### config.mk
export PLATFORM = ihp-sg13g2
export DESIGN_NAME = icm_get_req_arbiter_flat
export DESIGN_NICKNAME = d
export VERILOG_FILES = /design/src/rtl/icm_get_req_arbiter_pkg.sv /design/src/rtl/icm_get_req_arbiter_if.sv /design/src/rtl/icm_get_req_arbiter_rr_grant.sv /design/src/rtl/icm_get_req_arbiter.sv /design/src/flat_wrapper.sv
export SDC_FILE = /design/constraint.sdc
export NUM_CORES = 1
export LEC_CHECK = 0
export BUFFER_PORTS_ARGS = -buffer_cell sg13g2_buf_2
export CAP_MARGIN = 10
export CELL_PAD_IN_SITES_DETAIL_PLACEMENT = 0
export CELL_PAD_IN_SITES_GLOBAL_PLACEMENT = 1
export CORE_AREA = 25 25 260 263
export DETAILED_ROUTE_END_ITERATION = 10
export DIE_AREA = 0 0 285 288
export PLACE_DENSITY_LB_ADDON = 0.3
export SLEW_MARGIN = 20
export SYNTH_ARGS = -nofsm -noshare
export SYNTH_HDL_FRONTEND = slang
export SYNTH_SLANG_ARGS = --single-unit
export TNS_END_PERCENT = 20
### constraint.sdc
create_clock -name clk -period 2.18 [get_ports clk]
set_clock_uncertainty 0.15 [all_clocks]
set_input_delay 0.218 -clock clk [delete_from_list [all_inputs] [get_ports clk]]
set_output_delay 0.218 -clock clk [all_outputs]
set_load 0.1 [all_outputs]
### src/rtl/icm_get_req_arbiter_pkg.sv
// Shared definitions for the ICM get-request arbiter: head-field widths and
// output-stage state encoding.
package icm_get_req_arbiter_pkg;

  localparam int COUNT_MAX_LOG       = 16;
  localparam int MAX_REQ_TAG_NUM_LOG = 8;
  localparam int PHYSICAL_ADDR_WIDTH = 64;
  localparam int ICM_ADDR_WIDTH      = 24;

  // Head = two counts, a tag, a physical address and an ICM address.
  localparam int ICM_GET_HEAD_WIDTH  = COUNT_MAX_LOG * 2 + MAX_REQ_TAG_NUM_LOG +
                                       PHYSICAL_ADDR_WIDTH + ICM_ADDR_WIDTH;

  localparam logic [0:0] ST_EMPTY = 1'b0;
  localparam logic [0:0] ST_FULL  = 1'b1;

endpackage

### src/rtl/icm_get_req_arbiter_if.sv
// Bundles the requester-side and cache-side handshakes of the ICM get-request arbiter.
interface icm_get_req_arbiter_if
  import icm_get_req_arbiter_pkg::*;
#(
  parameter int REQ_NUM     = 4,
  parameter int REQ_NUM_LOG = 2,
  parameter int HEAD_WIDTH  = ICM_GET_HEAD_WIDTH
);

  logic [REQ_NUM-1:0]            in_req_valid;
  logic [REQ_NUM*HEAD_WIDTH-1:0] in_req_head;
  logic [REQ_NUM-1:0]            in_req_ready;
  logic                          cache_get_req_valid;
  logic [HEAD_WIDTH-1:0]         cache_get_req_head;
  logic [REQ_NUM_LOG-1:0]        cache_get_req_src;
  logic                          cache_get_req_ready;

  // Environment side: requesters plus the cache.
  modport master (
    output in_req_valid, in_req_head, cache_get_req_ready,
    input  in_req_ready, cache_get_req_valid, cache_get_req_head, cache_get_req_src
  );

  // Arbiter side.
  modport slave (
    input  in_req_valid, in_req_head, cache_get_req_ready,
    output in_req_ready, cache_get_req_valid, cache_get_req_head, cache_get_req_src
  );

endinterface

### src/rtl/icm_get_req_arbiter_rr_grant.sv
// Combinational round-robin grant: first set request at or after rr_ptr,
// wrapping at REQ_NUM-1 (REQ_NUM need not be a power of two).
module icm_rr_grant #(
  parameter int REQ_NUM     = 4,
  parameter int REQ_NUM_LOG = 2
) (
  input  logic [REQ_NUM-1:0]     req,
  input  logic [REQ_NUM_LOG-1:0] rr_ptr,
  output logic [REQ_NUM-1:0]     grant,
  output logic [REQ_NUM_LOG-1:0] grant_idx
);

  logic                   found_s;
  int                     cand_s;
  logic [REQ_NUM_LOG-1:0] cand_idx_s;

  // Ascending search from rr_ptr; the first valid candidate wins.
  always_comb begin
    grant      = {REQ_NUM{1'b0}};
    grant_idx  = {REQ_NUM_LOG{1'b0}};
    found_s    = 1'b0;
    cand_s     = 0;
    cand_idx_s = {REQ_NUM_LOG{1'b0}};
    for (int k = 0; k < REQ_NUM; k++) begin
      cand_s     = int'(rr_ptr) + k;
      cand_s     = (cand_s >= REQ_NUM) ? cand_s - REQ_NUM : cand_s;
      cand_idx_s = REQ_NUM_LOG'(cand_s);
      if (!found_s && req[cand_idx_s]) begin
        found_s           = 1'b1;
        grant[cand_idx_s] = 1'b1;
        grant_idx         = cand_idx_s;
      end else begin
        found_s = found_s;
      end
    end
  end

endmodule

### src/rtl/icm_get_req_arbiter.sv
// Round-robin arbiter sharing one ICM cache get-request port between REQ_NUM
// requesters, with a one-entry registered output stage and source tagging.
module icm_get_req_arbiter
  import icm_get_req_arbiter_pkg::*;
#(
  parameter int REQ_NUM     = 4,
  parameter int REQ_NUM_LOG = 2,
  parameter int HEAD_WIDTH  = ICM_GET_HEAD_WIDTH
) (
  input  logic                  clk,
  input  logic                  rst,
  icm_get_req_arbiter_if.slave  bus
);

  logic [0:0]             out_state_r;
  logic [HEAD_WIDTH-1:0]  head_r;
  logic [REQ_NUM_LOG-1:0] src_r;
  logic [REQ_NUM_LOG-1:0] rr_ptr_r;

  logic [REQ_NUM-1:0]     grant_s;
  logic [REQ_NUM_LOG-1:0] grant_idx_s;
  logic                   load_s;
  logic [HEAD_WIDTH-1:0]  head_sel_s;
  logic [REQ_NUM_LOG-1:0] rr_ptr_nxt_s;

  icm_rr_grant #(
    .REQ_NUM     (REQ_NUM),
    .REQ_NUM_LOG (REQ_NUM_LOG)
  ) u_rr_grant (
    .req       (bus.in_req_valid),
    .rr_ptr    (rr_ptr_r),
    .grant     (grant_s),
    .grant_idx (grant_idx_s)
  );

  // Load when the stage is free or draining; masked in the reset cycle so no
  // handshake completes while rst is high.
  always_comb begin
    load_s = !rst && ((out_state_r == ST_EMPTY) || bus.cache_get_req_ready) &&
             (bus.in_req_valid != {REQ_NUM{1'b0}});
  end

  // Winner's head and the explicitly wrapped next pointer.
  always_comb begin
    head_sel_s = bus.in_req_head[grant_idx_s * HEAD_WIDTH +: HEAD_WIDTH];
    if (grant_idx_s == REQ_NUM_LOG'(REQ_NUM - 1)) begin
      rr_ptr_nxt_s = {REQ_NUM_LOG{1'b0}};
    end else begin
      rr_ptr_nxt_s = grant_idx_s + {{(REQ_NUM_LOG-1){1'b0}}, 1'b1};
    end
  end

  // Accept strobe back to the winning requester only.
  always_comb begin
    if (load_s) begin
      bus.in_req_ready = grant_s;
    end else begin
      bus.in_req_ready = {REQ_NUM{1'b0}};
    end
  end

  // Output stage and round-robin pointer; head/src freeze under backpressure.
  always_ff @(posedge clk) begin
    if (rst) begin
      out_state_r <= ST_EMPTY;
      head_r      <= {HEAD_WIDTH{1'b0}};
      src_r       <= {REQ_NUM_LOG{1'b0}};
      rr_ptr_r    <= {REQ_NUM_LOG{1'b0}};
    end else if (load_s) begin
      out_state_r <= ST_FULL;
      head_r      <= head_sel_s;
      src_r       <= grant_idx_s;
      rr_ptr_r    <= rr_ptr_nxt_s;
    end else if (bus.cache_get_req_ready) begin
      out_state_r <= ST_EMPTY;
    end else begin
      out_state_r <= out_state_r;
    end
  end

  assign bus.cache_get_req_valid = (out_state_r == ST_FULL);
  assign bus.cache_get_req_head  = head_r;
  assign bus.cache_get_req_src   = src_r;

endmodule

### src/flat_wrapper.sv
// flat-port wrapper written by rule: the top's interface ports become plain ports
module icm_get_req_arbiter_flat import icm_get_req_arbiter_pkg::*;
#(
  parameter int REQ_NUM     = 4,
  parameter int REQ_NUM_LOG = 2,
  parameter int HEAD_WIDTH  = ICM_GET_HEAD_WIDTH
)
  (clk, rst, bus_in_req_valid, bus_in_req_head, bus_cache_get_req_ready, bus_in_req_ready, bus_cache_get_req_valid, bus_cache_get_req_head, bus_cache_get_req_src);
  icm_get_req_arbiter_if #(.REQ_NUM(REQ_NUM), .REQ_NUM_LOG(REQ_NUM_LOG), .HEAD_WIDTH(HEAD_WIDTH)) bus_i ();
  input  logic clk;
  input  logic rst;
  input wire logic [$bits(bus_i.in_req_valid)-1:0] bus_in_req_valid;
  input wire logic [$bits(bus_i.in_req_head)-1:0] bus_in_req_head;
  input wire logic [$bits(bus_i.cache_get_req_ready)-1:0] bus_cache_get_req_ready;
  output wire logic [$bits(bus_i.in_req_ready)-1:0] bus_in_req_ready;
  output wire logic [$bits(bus_i.cache_get_req_valid)-1:0] bus_cache_get_req_valid;
  output wire logic [$bits(bus_i.cache_get_req_head)-1:0] bus_cache_get_req_head;
  output wire logic [$bits(bus_i.cache_get_req_src)-1:0] bus_cache_get_req_src;
  assign bus_i.in_req_valid = bus_in_req_valid;
  assign bus_i.in_req_head = bus_in_req_head;
  assign bus_i.cache_get_req_ready = bus_cache_get_req_ready;
  assign bus_in_req_ready = bus_i.in_req_ready;
  assign bus_cache_get_req_valid = bus_i.cache_get_req_valid;
  assign bus_cache_get_req_head = bus_i.cache_get_req_head;
  assign bus_cache_get_req_src = bus_i.cache_get_req_src;
  icm_get_req_arbiter #(.REQ_NUM(REQ_NUM), .REQ_NUM_LOG(REQ_NUM_LOG), .HEAD_WIDTH(HEAD_WIDTH)) u_core (.clk(clk), .rst(rst), .bus(bus_i));
endmodule
Word-level counts from Yosys, hierarchy flattened
Cells that the tools add are included.
Storage, ports and cells
  output and inout port bits: 135
  bits in read-only memories: 0
  RAM bits: 0
  latch bits: 0
  logic and storage cells: 81
  bits of input ports: 519
  register bits: 133
  memories: 0
Cells by class
  multiplexer cells: 35
  reductions and logical operators: 16
  bitwise gates (word level): 4
  equality and inequality tests: 1
  div/mod/pow operators: 0
  add/subtract/negate cells: 8
  multiply operators: 0
  shifts and indexed selects: 1
  order comparisons: 12
Operators by type and width (number)
  variable part select 512 x 10 -> 128 bit: 1
  2-to-1 mux 4 bit: 5
  2-to-1 mux 2 bit: 9
  2-to-1 mux 1 bit: 13
  < comparator 2 x 3 -> 1 bit, second input constant: 4
  OR 4 bit: 3
  >= comparator 3 bit, second input constant: 3
  logical AND 1 bit: 9
  binary-select mux 1 bit (select 2 bit): 4
  demux 1 bit (select 2 bit): 4
  >= comparator 2 x 1 -> 1 bit, second input constant: 4
  subtractor 2 x 1 -> 2 bit, second input constant: 4
  adder 2 x 2 -> 3 bit, second input constant: 2
  zero test 1 bit: 4
  nonzero test 4 bit: 1
  adder 2 x 1 -> 3 bit, second input constant: 1
  >= comparator 2 x 3 -> 1 bit, second input constant: 1
  adder 2 x 1 -> 2 bit, second input constant: 1
  == test 2 bit, second input constant: 1
  nonzero test 2 bit: 1
  logical OR 1 bit: 1
  NOT 1 bit: 1

Longest topological paths before layout
Gate-level depths: netlist of run 1.
  word-level depth: 16
  mapped depth: 11
  mapped depth without buffers: 5

By module
Synthesis of run 1 repeated with hierarchy kept, for this count alone.
Second synthesis, totals
  cells, all modules: 805
  area, all modules: 17169.6 sq um
Modules (own cells, without submodules)
  icm_get_req_arbiter: times used 1, area each 16843.1 sq um, cells an instance 774, sequential area each 6515.5 sq um
  icm_rr_grant: times used 1, area each 326.5 sq um, cells an instance 31, sequential area each 0.0 sq um

Worst setup path after synthesis of run 1
OpenSTA, ideal clock, no wires.
  path type: reg2out
  start: register u_core.out_state_r (netlist: u_core.bus.cache_get_req_valid)
  end: output port bus_in_req_ready[3]
  data arrival time: 1.428 ns
  stages on the path, launching flop included: 6
  setup slack: 0.384 ns
  path buffers: 1
  required time: 1.812 ns
  cell sequence: dfrbpq_1 > nand2b_1 > and3_1 > buf_2 > o21ai_1 > nor2_1
Between the ends
  cells in the longest elaborated chain, start to end: 5
Ends and longest elaborated chain
  from (decl): line icm_get_req_arbiter.sv:15  | logic [0:0] out_state_r;
  from (signal assigned): line icm_get_req_arbiter.sv:77  | out_state_r <= out_state_r;
  NOT 1 bit: line icm_get_req_arbiter.sv:39  | load_s = !rst && ((out_state_r == ST_EMPTY) || bus.cache_get_req_ready) &&
  logical OR 1 bit: line icm_get_req_arbiter.sv:39
  logical AND 1 bit (2 in a row): line icm_get_req_arbiter.sv:39
  2-to-1 mux 4 bit: line icm_get_req_arbiter.sv:55  | if (load_s) begin
  to (decl): line flat_wrapper.sv:15  | output wire logic [$bits(bus_i.in_req_ready)-1:0] bus_in_req_ready;
Every way passes these cells.

Worst setup path in the final report of run 1
  start: input port bus_in_req_valid[2]
  end: register u_core.head_r[118] (netlist: u_core.bus.cache_get_req_head[118])
Between the ends
  cells in the longest elaborated chain, start to end: 13
  elaborated cells between the ends (all ways): 24
  those cells by class: shift (1); mux (15); reduce/logical (8)
Ends and longest elaborated chain
  from (decl): line flat_wrapper.sv:12  | input wire logic [$bits(bus_i.in_req_valid)-1:0] bus_in_req_valid;
  binary-select mux 1 bit (select 2 bit): line icm_get_req_arbiter_rr_grant.sv:28  | if (!found_s && req[cand_idx_s]) begin
  2-to-1 mux 1 bit (not written as such): line icm_get_req_arbiter_rr_grant.sv:28
  2-to-1 mux 1 bit: line icm_get_req_arbiter_rr_grant.sv:28
  zero test 1 bit: line icm_get_req_arbiter_rr_grant.sv:28
  logical AND 1 bit: line icm_get_req_arbiter_rr_grant.sv:28
  2-to-1 mux 1 bit: line icm_get_req_arbiter_rr_grant.sv:28
  zero test 1 bit: line icm_get_req_arbiter_rr_grant.sv:28
  logical AND 1 bit: line icm_get_req_arbiter_rr_grant.sv:28
  2-to-1 mux 1 bit: line icm_get_req_arbiter_rr_grant.sv:28
  zero test 1 bit: line icm_get_req_arbiter_rr_grant.sv:28
  logical AND 1 bit: line icm_get_req_arbiter_rr_grant.sv:28
  2-to-1 mux 2 bit: line icm_get_req_arbiter_rr_grant.sv:28
  variable part select 512 x 10 -> 128 bit: line icm_get_req_arbiter.sv:45  | head_sel_s = bus.in_req_head[grant_idx_s * HEAD_WIDTH +: HEAD_WIDTH];
  to (signal assigned): line icm_get_req_arbiter.sv:66  | head_r <= {HEAD_WIDTH{1'b0}};
  to (signal assigned): line icm_get_req_arbiter.sv:71  | head_r <= head_sel_s;
  to (decl): line icm_get_req_arbiter.sv:16  | logic [HEAD_WIDTH-1:0] head_r;
Several ways; a longest one is shown, not always the timed one. The select of a mux whose other input is x is not followed.
A chain may end at the register's enable or synchronous reset.

==> qor.yml, run 1 <==
drive_above_1_share: 0.276
cts_tree: "built"
final_common_cell: "buf_2"
worstSetupPathType: "input port to flop"
synth_area_um2: 20700
final_cell_mix: "buf_2, dlygate4sd3_1, o21ai_1"
antenna_found_initial: 0
die_w_um: 285
yosysSeqAreaShare: 0.315
dr_total_vias: 16600
placed_area_um2: 27400
max_clock_freq_mhz: 464
finalHoldViolCount: 1
rows: 62
multiInputGateArea_um2: 11100
leakagePower_uw: 1.51
crit_required_ps: 2280
coreArea_um2: 54900
start_util: 0.376
worstSkewPairLatency_ps: 370
worstPathMaxFanout: 8
antenna_cells: 0
wl_per_cell_um: 30.4
die_area_um2: 82100
setup_viol: 0
min_period_over_period: 0.989
min_path_type: "input port to flop"
drv_fanout: 1
irDropWorstVdd_uv: 5620
grt_setup_unrepaired: "yes"
setup_tns_ps: 0
ys_ff_latch: 133
fillCellCount: 2681
worstMarginPinSlew_ps: 250
ant_nets: 0
place.gp.congestion: 0.643
cts_buffer_depth: 3
tap_cells: 0
cts.clk_slew.worst_paths_ps: 30
cts.sinks: 133
worstSetupStartpointType: "input port"
dp_hpwl_um: 67600
htreeDepth: 5
grt_max_degree: 17
report.power.total_uw: 11000
syn_area_per_cell_um2: 13.7
synthCells: 1508
drv_cap: 0
cellPowerDensity_nw_per_um2: 301
fp.dieH_um: 288
critPathArrivalTime_ps: 2260
viasPerCell: 5.72
period_needed_ps: 2160
drt_iter0_drc: 1416
clock-root-buffer: "buf_8"
io_pins: 654
end_kind: "flop"
finalWorstSetupSlack_ps: 23.9
drc_errors: 0
final_nets: 3423
grtUsageTotal: 0.136
cts_buffers: 49
grt_pass1_wl_um: 127000
syn_to_final_growth_pct: 77.4
grt_overflow: 0
yosysWarnings: 1
first_pass_iters: 5
grt_pass1_vias: 16400
wirelength_um: 88300
seq_area_um2: 6520
violations: "negative hold slack, max-fanout violations"
relSlewSlack: 0.900
status: "finished, violations left"
maxSlewViolCount: 0
synth.distinct_cells: 23
numPortBuffers: 653
whs_ps: -0.540
final_area_um2: 36700
post-place-ws_ps: 215
routing by layer:
| metal | track usage | vias up | share of wire | wire [um] |
|---|---|---|---|---|
| Metal5 | 0.000168 | - | 0.00050 | 44 |
| Metal4 | 0.0122 | 4 | 0.066 | 5810 |
| Metal3 | 0.205 | 782 | 0.43 | 37500 |
| Metal2 | 0.339 | 7728 | 0.51 | 44900 |
| Metal1 | - | 8117 | - | - |
flip-flops by register name (all words and copies together) (netlist names):
register / cells
u_core.rr_ptr_r: 2
u_core.bus.cache_get_req_head: 128
u_core.bus.cache_get_req_valid: 1
u_core.bus.cache_get_req_src: 2
final cells by class:
cell class / instances / area share
Inverter: 135 / 0.0201
Tie cell: 133 / 0.0263
Clock inverter: 5 / 0.000743
Multi-Input combinational cell: 1070 / 0.304
Sequential cell: 133 / 0.178
Clock buffer: 49 / 0.0410
Timing Repair Buffer: 1382 / 0.430
power breakdown:
group          switching (uW)  internal [uW]
clock network             964           2180
registers                 177           3730
logic                    2270           1710
repair_timing:
action / in CTS / in global routing
gates resized for setup: 0 / 78
setup buffers: 0 / 3
hold buffers: 458 / 3
endpoints found under the hold margin: 133 / 2
endpoints found under the setup margin: 0 / 120
cell usage after synthesis:
| master | n | area share |
|---|---|---|
| inv_1 | 134 | 0.035 |
| nand2_1 | 134 | 0.047 |
| nor3_2 | 1 | 0.00079 |
| nor2b_1 | 4 | 0.0018 |
| buf_4 | 22 | 0.015 |
| dfrbpq_1 | 133 | 0.32 |
| nand2b_1 | 2 | 0.00088 |
| o21ai_1 | 262 | 0.12 |
| and4_1 | 1 | 0.00070 |
| buf_2 | 43 | 0.019 |
| a22oi_1 | 1 | 0.00053 |
| a221oi_1 | 131 | 0.092 |
| tiehi | 1 | 0.00035 |
| a21o_1 | 3 | 0.0018 |
| and3_1 | 256 | 0.16 |
| or4_1 | 3 | 0.0021 |
| and2_1 | 128 | 0.056 |
| buf_8 | 49 | 0.056 |
| a21oi_1 | 134 | 0.059 |
| buf_1 | 55 | 0.019 |
| nor2_1 | 7 | 0.0025 |
| inv_2 | 1 | 0.00035 |
| nand3_1 | 3 | 0.0013 |
through the flow:
step / utilization / std cells
6_report: 0.668 / 2907
2_1_floorplan: - / 1640
4_1_cts: 0.663 / 2902
3_3_place_gp: 0.498 / 2387
5_1_grt: 0.668 / 2907
3_5_place_dp: 0.499 / 2390
worst max-delay path, cell delays in order:
cell and delay, ps:
dlygate4sd3_1 370, buf_4 100, nor2b_2 90, or4_1 300, buf_1 100, buf_4 100, buf_1 120, buf_2 130
and3_1 110, a221oi_1 110, dlygate4sd3_1 420, o21ai_1 70
worst paths after layout:
path / from / to / slack, ps / depth (start not counted)
setup / recovery: bus_in_req_valid[2] / u_core.bus.cache_get_req_head[118]$_SDFFE_PP0P_ / 20 / 12
hold / removal: bus_in_req_head[116] / u_core.bus.cache_get_req_head[116]$_SDFFE_PP0P_ / -0.5 / 4
setup reg to reg: u_core.rr_ptr_r[1]$_SDFFE_PP0P_ / u_core.bus.cache_get_req_head[118]$_SDFFE_PP0P_ / 90 / 10
hold reg to reg: u_core.bus.cache_get_req_src[1]$_SDFFE_PP0P_ / u_core.bus.cache_get_req_src[1]$_SDFFE_PP0P_ / 170 / 2
logic make-up (layout without fill, tap and decap cells):
group / after synthesis / count (layout) / share of synthesized area
compound gates: 531 / 531 / 0.268
buf+inv: 304 / 1571 / 0.145
flops: 133 / 133 / 0.315
other cells: 1 / 133 / 0.000351
simple gates: 539 / 539 / 0.271
Power figures use the tool's default switching activity.
==> run 2, diff against run 1 <==
--- a/config.mk
+++ b/config.mk
@@ -5,16 +5,18 @@
 export SDC_FILE = /design/constraint.sdc
 export NUM_CORES = 1
 export LEC_CHECK = 0
+export ABC_AREA = 0
 export BUFFER_PORTS_ARGS = -buffer_cell sg13g2_buf_2
 export CAP_MARGIN = 10
 export CELL_PAD_IN_SITES_DETAIL_PLACEMENT = 0
 export CELL_PAD_IN_SITES_GLOBAL_PLACEMENT = 1
-export CORE_AREA = 25 25 260 263
+export CORE_AREA = 20 20 234 237
 export DETAILED_ROUTE_END_ITERATION = 10
-export DIE_AREA = 0 0 285 288
+export DIE_AREA = 0 0 254 257
 export PLACE_DENSITY_LB_ADDON = 0.3
 export SLEW_MARGIN = 20
 export SYNTH_ARGS = -nofsm -noshare
 export SYNTH_HDL_FRONTEND = slang
+export SYNTH_HIERARCHICAL = 1
 export SYNTH_SLANG_ARGS = --single-unit
 export TNS_END_PERCENT = 20
==> run 2 against run 1 <==
The flow finishes with violations (max-fanout violations). Critical endpoint is now u_core/bus.cache_get_req_head[101]$_SDFFE_PP0P_. Routed wire length decreased by 30%. Flip-flop and latch count unchanged. Non-clock buffer count decreased by 556. First-iteration DRC count decreased by 74%. Final cell count decreased by 41%. Fmax increased by 16%. Utilization decreased by 10 points. Combinational power decreased by 15%. Sequential share of layout area increased by 7.8 points.
==> qor.yml, run 2 <==
placed_area_um2: 24000
dr_total_vias: 9744
maxSlewViolCount: 0
cts_buffer_depth: 3
worstMarginPinSlew_ps: 649
worstPathMaxFanout: 8
final_common_cell: "buf_2"
synth_area_um2: 17200
metal3_usage: 0.214
min_path_type: "input port to flop"
synth.distinct_cells: 27
synth_area_leaders: "dfrbpq_1, mux4_1, a21oi_1"
drive_above_1_share: 0.444
htreeDepth: 5
syn_area_per_cell_um2: 21.3
synth_xor_area_frac: 0.000845
final_cell_mix: "buf_2, a21oi_1, o21ai_1"
coreArea_um2: 45200
cts.clk_slew.worst_paths_ps: 30
clock-root-buffer: "buf_8"
antenna_found_initial: 0
fp.dieH_um: 257
setup_viol: 0
drt_iter0_drc: 365
grt_pass1_wl_um: 87300
die_w_um: 254
worstSkewPairLatency_ps: 370
synth.most_common_cell: "a21oi_1"
grt_pass1_vias: 10800
pwr-share-clk: 0.304
ant_nets: 0
metal2_usage: 0.273
ys_ff_latch: 133
synth_comb_area_leader: "multiplexers"
muxShareOfSynthArea: 0.286
cellPowerDensity_nw_per_um2: 403
grt_setup_unrepaired: "no"
grt_overflow: 0
period_needed_ps: 1860
crit_required_ps: 2250
cts_tree: "built"
synth_top_area_share: 0.379
syn_to_final_growth_pct: 48.7
grt-busiest-layer: "Metal2"
combPwrFrac: 0.327
wirelength_um: 61900
finalHoldViolCount: 0
violations: "max-fanout violations"
metal4_usage: 0.000672
switching_share: 0.292
cts_buffers: 49
max_clock_freq_mhz: 539
irDropWorstVdd_uv: 11200
numPortBuffers: 653
synthTopCellsByCount: "a21oi_1, o21ai_1, dfrbpq_1, nand3_1, mux4_1"
power.switching_uw: 3000
setup_tns_ps: 0
largest_reg_flops: 128
critPathArrivalTime_ps: 1930
grtUsageTotal: 0.121
drc_errors: 0
start_util: 0.380
final_area_um2: 25500
wl_per_cell_um: 36.2
first_pass_iters: 4
drv_cap: 0
min_period_over_period: 0.852
worstSetupStartpointType: "flop"
drv_fanout: 1
end_kind: "flop"
p_int_uw: 7280
synthCells: 805
worstSetupPathType: "flop to flop"
viasPerCell: 5.69
yosysWarnings: 5
io_pins: 654
place.gp.congestion: 0.670
relSlewSlack: 0.741
cts.sinks: 133
synth_compound_area_frac: 0.147
rows: 56
leakagePower_uw: 1.42
yosysSeqAreaShare: 0.379
die_area_um2: 65300
synth-simple-area-share: 0.0816
dp_hpwl_um: 53500
synth_ff_type: "dfrbpq_1"
tap_cells: 0
final_nets: 2227
status: "finished, violations left"
grt_max_degree: 17
antenna_cells: 0
seqPwrFrac: 0.369
yosysTopAreaCell: "dfrbpq_1"
run 2: changes by cell type in the layout (fill, tap and decap cells not counted), sizes merged, moves of 3 or more:
cell	before	now
nand3	3	130
mux4	0	128
a221oi	131	1
and2	128	4
dlygate4sd3	459	1
a21oi	134	140
nand2	134	3
and3	256	1
a21o	3	0
nor2	7	2
buf	971	874
nor3	1	4
inv	140	10
o21ai	262	135
run 2: logic make-up after synthesis:
| group | after synthesis |
|---|---|
| other cells | 1 |
| xor+xnor | 1 |
| compound gates | 278 |
| buf+inv | 111 |
| flops | 133 |
| mux | 130 |
| simple gates | 151 |
run 2: cell type report:
type | count | area [um2]
Timing Repair Buffer | 826 | 7620
Multi-Input combinational cell | 560 | 8860
Inverter | 5 | 29.0
Sequential cell | 133 | 6520
Tie cell | 133 | 965
Clock buffer | 49 | 1500
Clock inverter | 5 | 27.2
Fill cell | 2509 | 19700
run 2: worst max-delay path, cell delays in order, from the launching register on:
cell	delay, ps
dfrbpq_1	210
buf_1	150
nor2b_2	90
a22oi_1	80
a22oi_1	180
buf_8	160
buf_8	100
buf_1	210
mux4_1	170
nand3_1	90
a21oi_1	110
run 2: worst paths after layout:
kind	start	to	slack [ps]	cells after the start
setup / recovery	u_core/rr_ptr_r[1]$_SDFFE_PP0P_	u_core/bus.cache_get_req_head[101]$_SDFFE_PP0P_	320	10
hold / removal	bus_in_req_head[12]	u_core/bus.cache_get_req_head[12]$_SDFFE_PP0P_	60	4
setup reg to reg	u_core/rr_ptr_r[1]$_SDFFE_PP0P_	u_core/bus.cache_get_req_head[101]$_SDFFE_PP0P_	320	10
hold reg to reg	u_core/bus.cache_get_req_head[93]$_SDFFE_PP0P_	u_core/bus.cache_get_req_head[93]$_SDFFE_PP0P_	150	2
run 2: power groups by stage:
stage	combinational, uW	sequential (uW)	clock (uW)
final	3370	3790	3120
after global routing	3520	3820	3270
after CTS	3360	3790	3150
after detailed placement	3350	3820	0
after global placement	3340	3800	0
after floorplan	1540	4790	0
run 2: metrics by stage:
stage | util | hold WS (ps) | power (uW) | setup WS, ps | std cells
after global placement | 0.530 | 145 | 7140 | 329 | 1655
after global routing | 0.564 | 29.5 | 10600 | 170 | 1711
after detailed placement | 0.530 | 148 | 7170 | 284 | 1656
final | 0.564 | 60.2 | 10300 | 323 | 1711
after CTS | 0.564 | 33.5 | 10300 | 322 | 1711
after floorplan | - | 170 | 6330 | 602 | 937
run 2: layer usage:
| layer | up-vias | routed length, um |
|---|---|---|
| Metal1 | 5079 | - |
| Metal2 | 4548 | 30800 |
| Metal3 | 117 | 30500 |
| Metal4 | 0 | 595 |
| Metal5 | - | 0 |
run 2: repair_timing:
action | in CTS | in global routing
hold buffers | 1 | 0
resized for setup | 0 | 0
endpoints found under the hold margin | 3 | 0
setup buffers | 0 | 0
==> run 3, diff against run 2 <==
--- a/config.mk
+++ b/config.mk
@@ -10,9 +10,11 @@
 export CAP_MARGIN = 10
 export CELL_PAD_IN_SITES_DETAIL_PLACEMENT = 0
 export CELL_PAD_IN_SITES_GLOBAL_PLACEMENT = 1
-export CORE_AREA = 20 20 234 237
+export CORE_AREA = 20 20 231 234
+export CTS_BUF_LIST = sg13g2_buf_8
+export CTS_CLUSTER_DIAMETER = 200
 export DETAILED_ROUTE_END_ITERATION = 10
-export DIE_AREA = 0 0 254 257
+export DIE_AREA = 0 0 251 254
 export PLACE_DENSITY_LB_ADDON = 0.3
 export SLEW_MARGIN = 20
 export SYNTH_ARGS = -nofsm -noshare
==> run 3 against run 2 <==
The run still ends with max-fanout violations unresolved. Via count grew 0.82%. Non-clock buffer count increased by 4. First-iteration DRC count up 30%. Flip-flop and latch count unchanged. Fmax fell by 2.5%. Setup slack lost 48 ps. Utilization is 0.66 points higher. Die area decreased by 2.3%. Final cell count up 0.23%. Clock power shrank 21%. Sequential power is essentially flat. Hold slack better by 67 ps.
==> qor.yml, run 3 (synthesis results as in run 2) <==
status: "finished, violations left"
violations: "max-fanout violations"
drc_errors: 0
clock-root-buffer: "buf_8"
crit_top_cell: "buf_1"
dp_cells: 1661
place.gp.congestion: 0.661
die_area_um2: 63800
utilization: 0.571
finalHoldViolCount: 0
drv_cap: 0
placed_area_um2: 23800
worstSkewPairLatency_ps: 300
drive_above_1_share: 0.435
cts_buffer_depth: 3
grt_pass1_wl_um: 84700
leakagePower_uw: 1.34
syn_to_final_growth_pct: 45.7
htreeDepth: 5
min_period_over_period: 0.874
critPathArrivalTime_ps: 1930
relSlewSlack: 0.831
viasPerCell: 5.73
final_cells: 1715
drt_iter0_drc: 475
final_cell_mix: "buf_2, a21oi_1, buf_1"
cellPowerDensity_nw_per_um2: 383
cts.sinks: 133
fp.dieH_um: 254
fillCellCount: 2468
end_kind: "flop"
cts_tree: "built"
min_path_type: "input port to flop"
pwr-share-clk: 0.257
wl_per_cell_um: 35.1
dp_hpwl_um: 51800
wl_metal3_um: 29200
ant_nets: 0
coreArea_um2: 43800
irDropWorstVdd_uv: 6140
worstSetupPathType: "flop to flop"
wl_metal4_um: 723
tap_cells: 0
combPwrFrac: 0.347
grt_max_degree: 17
dr_total_vias: 9824
grtUsageTotal: 0.119
cts_hold_buf: 0
largest_reg_flops: 128
slowest_delay_ps: 310
wirelength_um: 60300
cts_buffers: 49
grt_setup_unrepaired: "no"
crit_required_ps: 2210
drv_fanout: 1
period_needed_ps: 1900
rows: 55
final_area_um2: 25000
maxSlewViolCount: 0
io_pins: 654
worstMarginPinSlew_ps: 424
p_int_uw: 6710
antenna_found_initial: 0
worstPathMaxFanout: 8
cts-resized-gates: 0
final_nets: 2231
first_pass_iters: 5
post_cts.repair.setup_buffers: 0
cp_slowest_cell: "mux4_1"
drt-metal2-wl_um: 30300
power.switching_uw: 2860
final_common_cell: "buf_2"
numPortBuffers: 653
die_w_um: 251
antenna_cells: 0
switching_share: 0.299
setup_tns_ps: 0
max_clock_freq_mhz: 525
worstSetupStartpointType: "flop"
cts.clk_slew.worst_paths_ps: 30
grt_pass1_vias: 10700
seqPwrFrac: 0.396
worstPathCellList: "buf_1, nor2b_2, a221oi_1, buf_4, buf_1, mux4_1, nand3_1, a21oi_1"
grt_overflow: 0
setup_viol: 0
start_util: 0.392
==> run 3: through the flow <==
stage	worst slack, ps	power [uW]	hold slack (ps)
2_1_floorplan	602	6330	170
3_5_place_dp	229	7120	146
3_3_place_gp	245	7100	142
4_1_cts	266	9610	98.6
6_report	276	9580	127
5_1_grt	152	9900	94.9
==> run 3: cell type report <==
cell class	count	area, um2	share of cell area
multi-input cells	560	8860	0.354
repair buffers	830	7470	0.298
flip-flops and latches	133	6520	0.260
clock buffers	49	1160	0.0462
tie cells	133	965	0.0386
inverters	5	29.0	0.00116
clock inverters	5	27.2	0.00109
==> run 3: worst paths after layout <==
path                                                       start                                              to  slack (ps)  cells after the start
setup / recovery                 u_core/rr_ptr_r[0]$_SDFFE_PP0P_  u_core/bus.cache_get_req_head[51]$_SDFFE_PP0P_         280                      8
hold / removal                               bus_in_req_head[94]  u_core/bus.cache_get_req_head[94]$_SDFFE_PP0P_         130                      4
setup reg to reg                 u_core/rr_ptr_r[0]$_SDFFE_PP0P_  u_core/bus.cache_get_req_head[51]$_SDFFE_PP0P_         280                      8
hold reg to reg   u_core/bus.cache_get_req_head[33]$_SDFFE_PP0P_  u_core/bus.cache_get_req_head[33]$_SDFFE_PP0P_         150                      2
==> run 3: critical path: cells and delay by family (launching register included) <==
family,cells,cell delay (ps)
multiplexers,1,310
flip-flops,1,200
AO/OA/AOI/OAI,2,330
AND/OR/NAND/NOR,2,110
buffers and inverters,3,680
==> run 3: power groups by stage <==
stage / registers, uW / clock network [uW] / logic, uW
after floorplan: 4790 / 0 / 1540
after global placement: 3800 / 0 / 3300
after detailed placement: 3820 / 0 / 3310
after CTS: 3790 / 2500 / 3320
after global routing: 3810 / 2620 / 3470
final: 3790 / 2460 / 3320
==> run 3: metal layers <==
metal,up-vias,track usage,part of all wire
Metal5,-,0,0.00032
Metal4,6,0.00148,0.012
Metal1,5101,-,-
Metal3,123,0.206,0.48
Metal2,4594,0.276,0.50
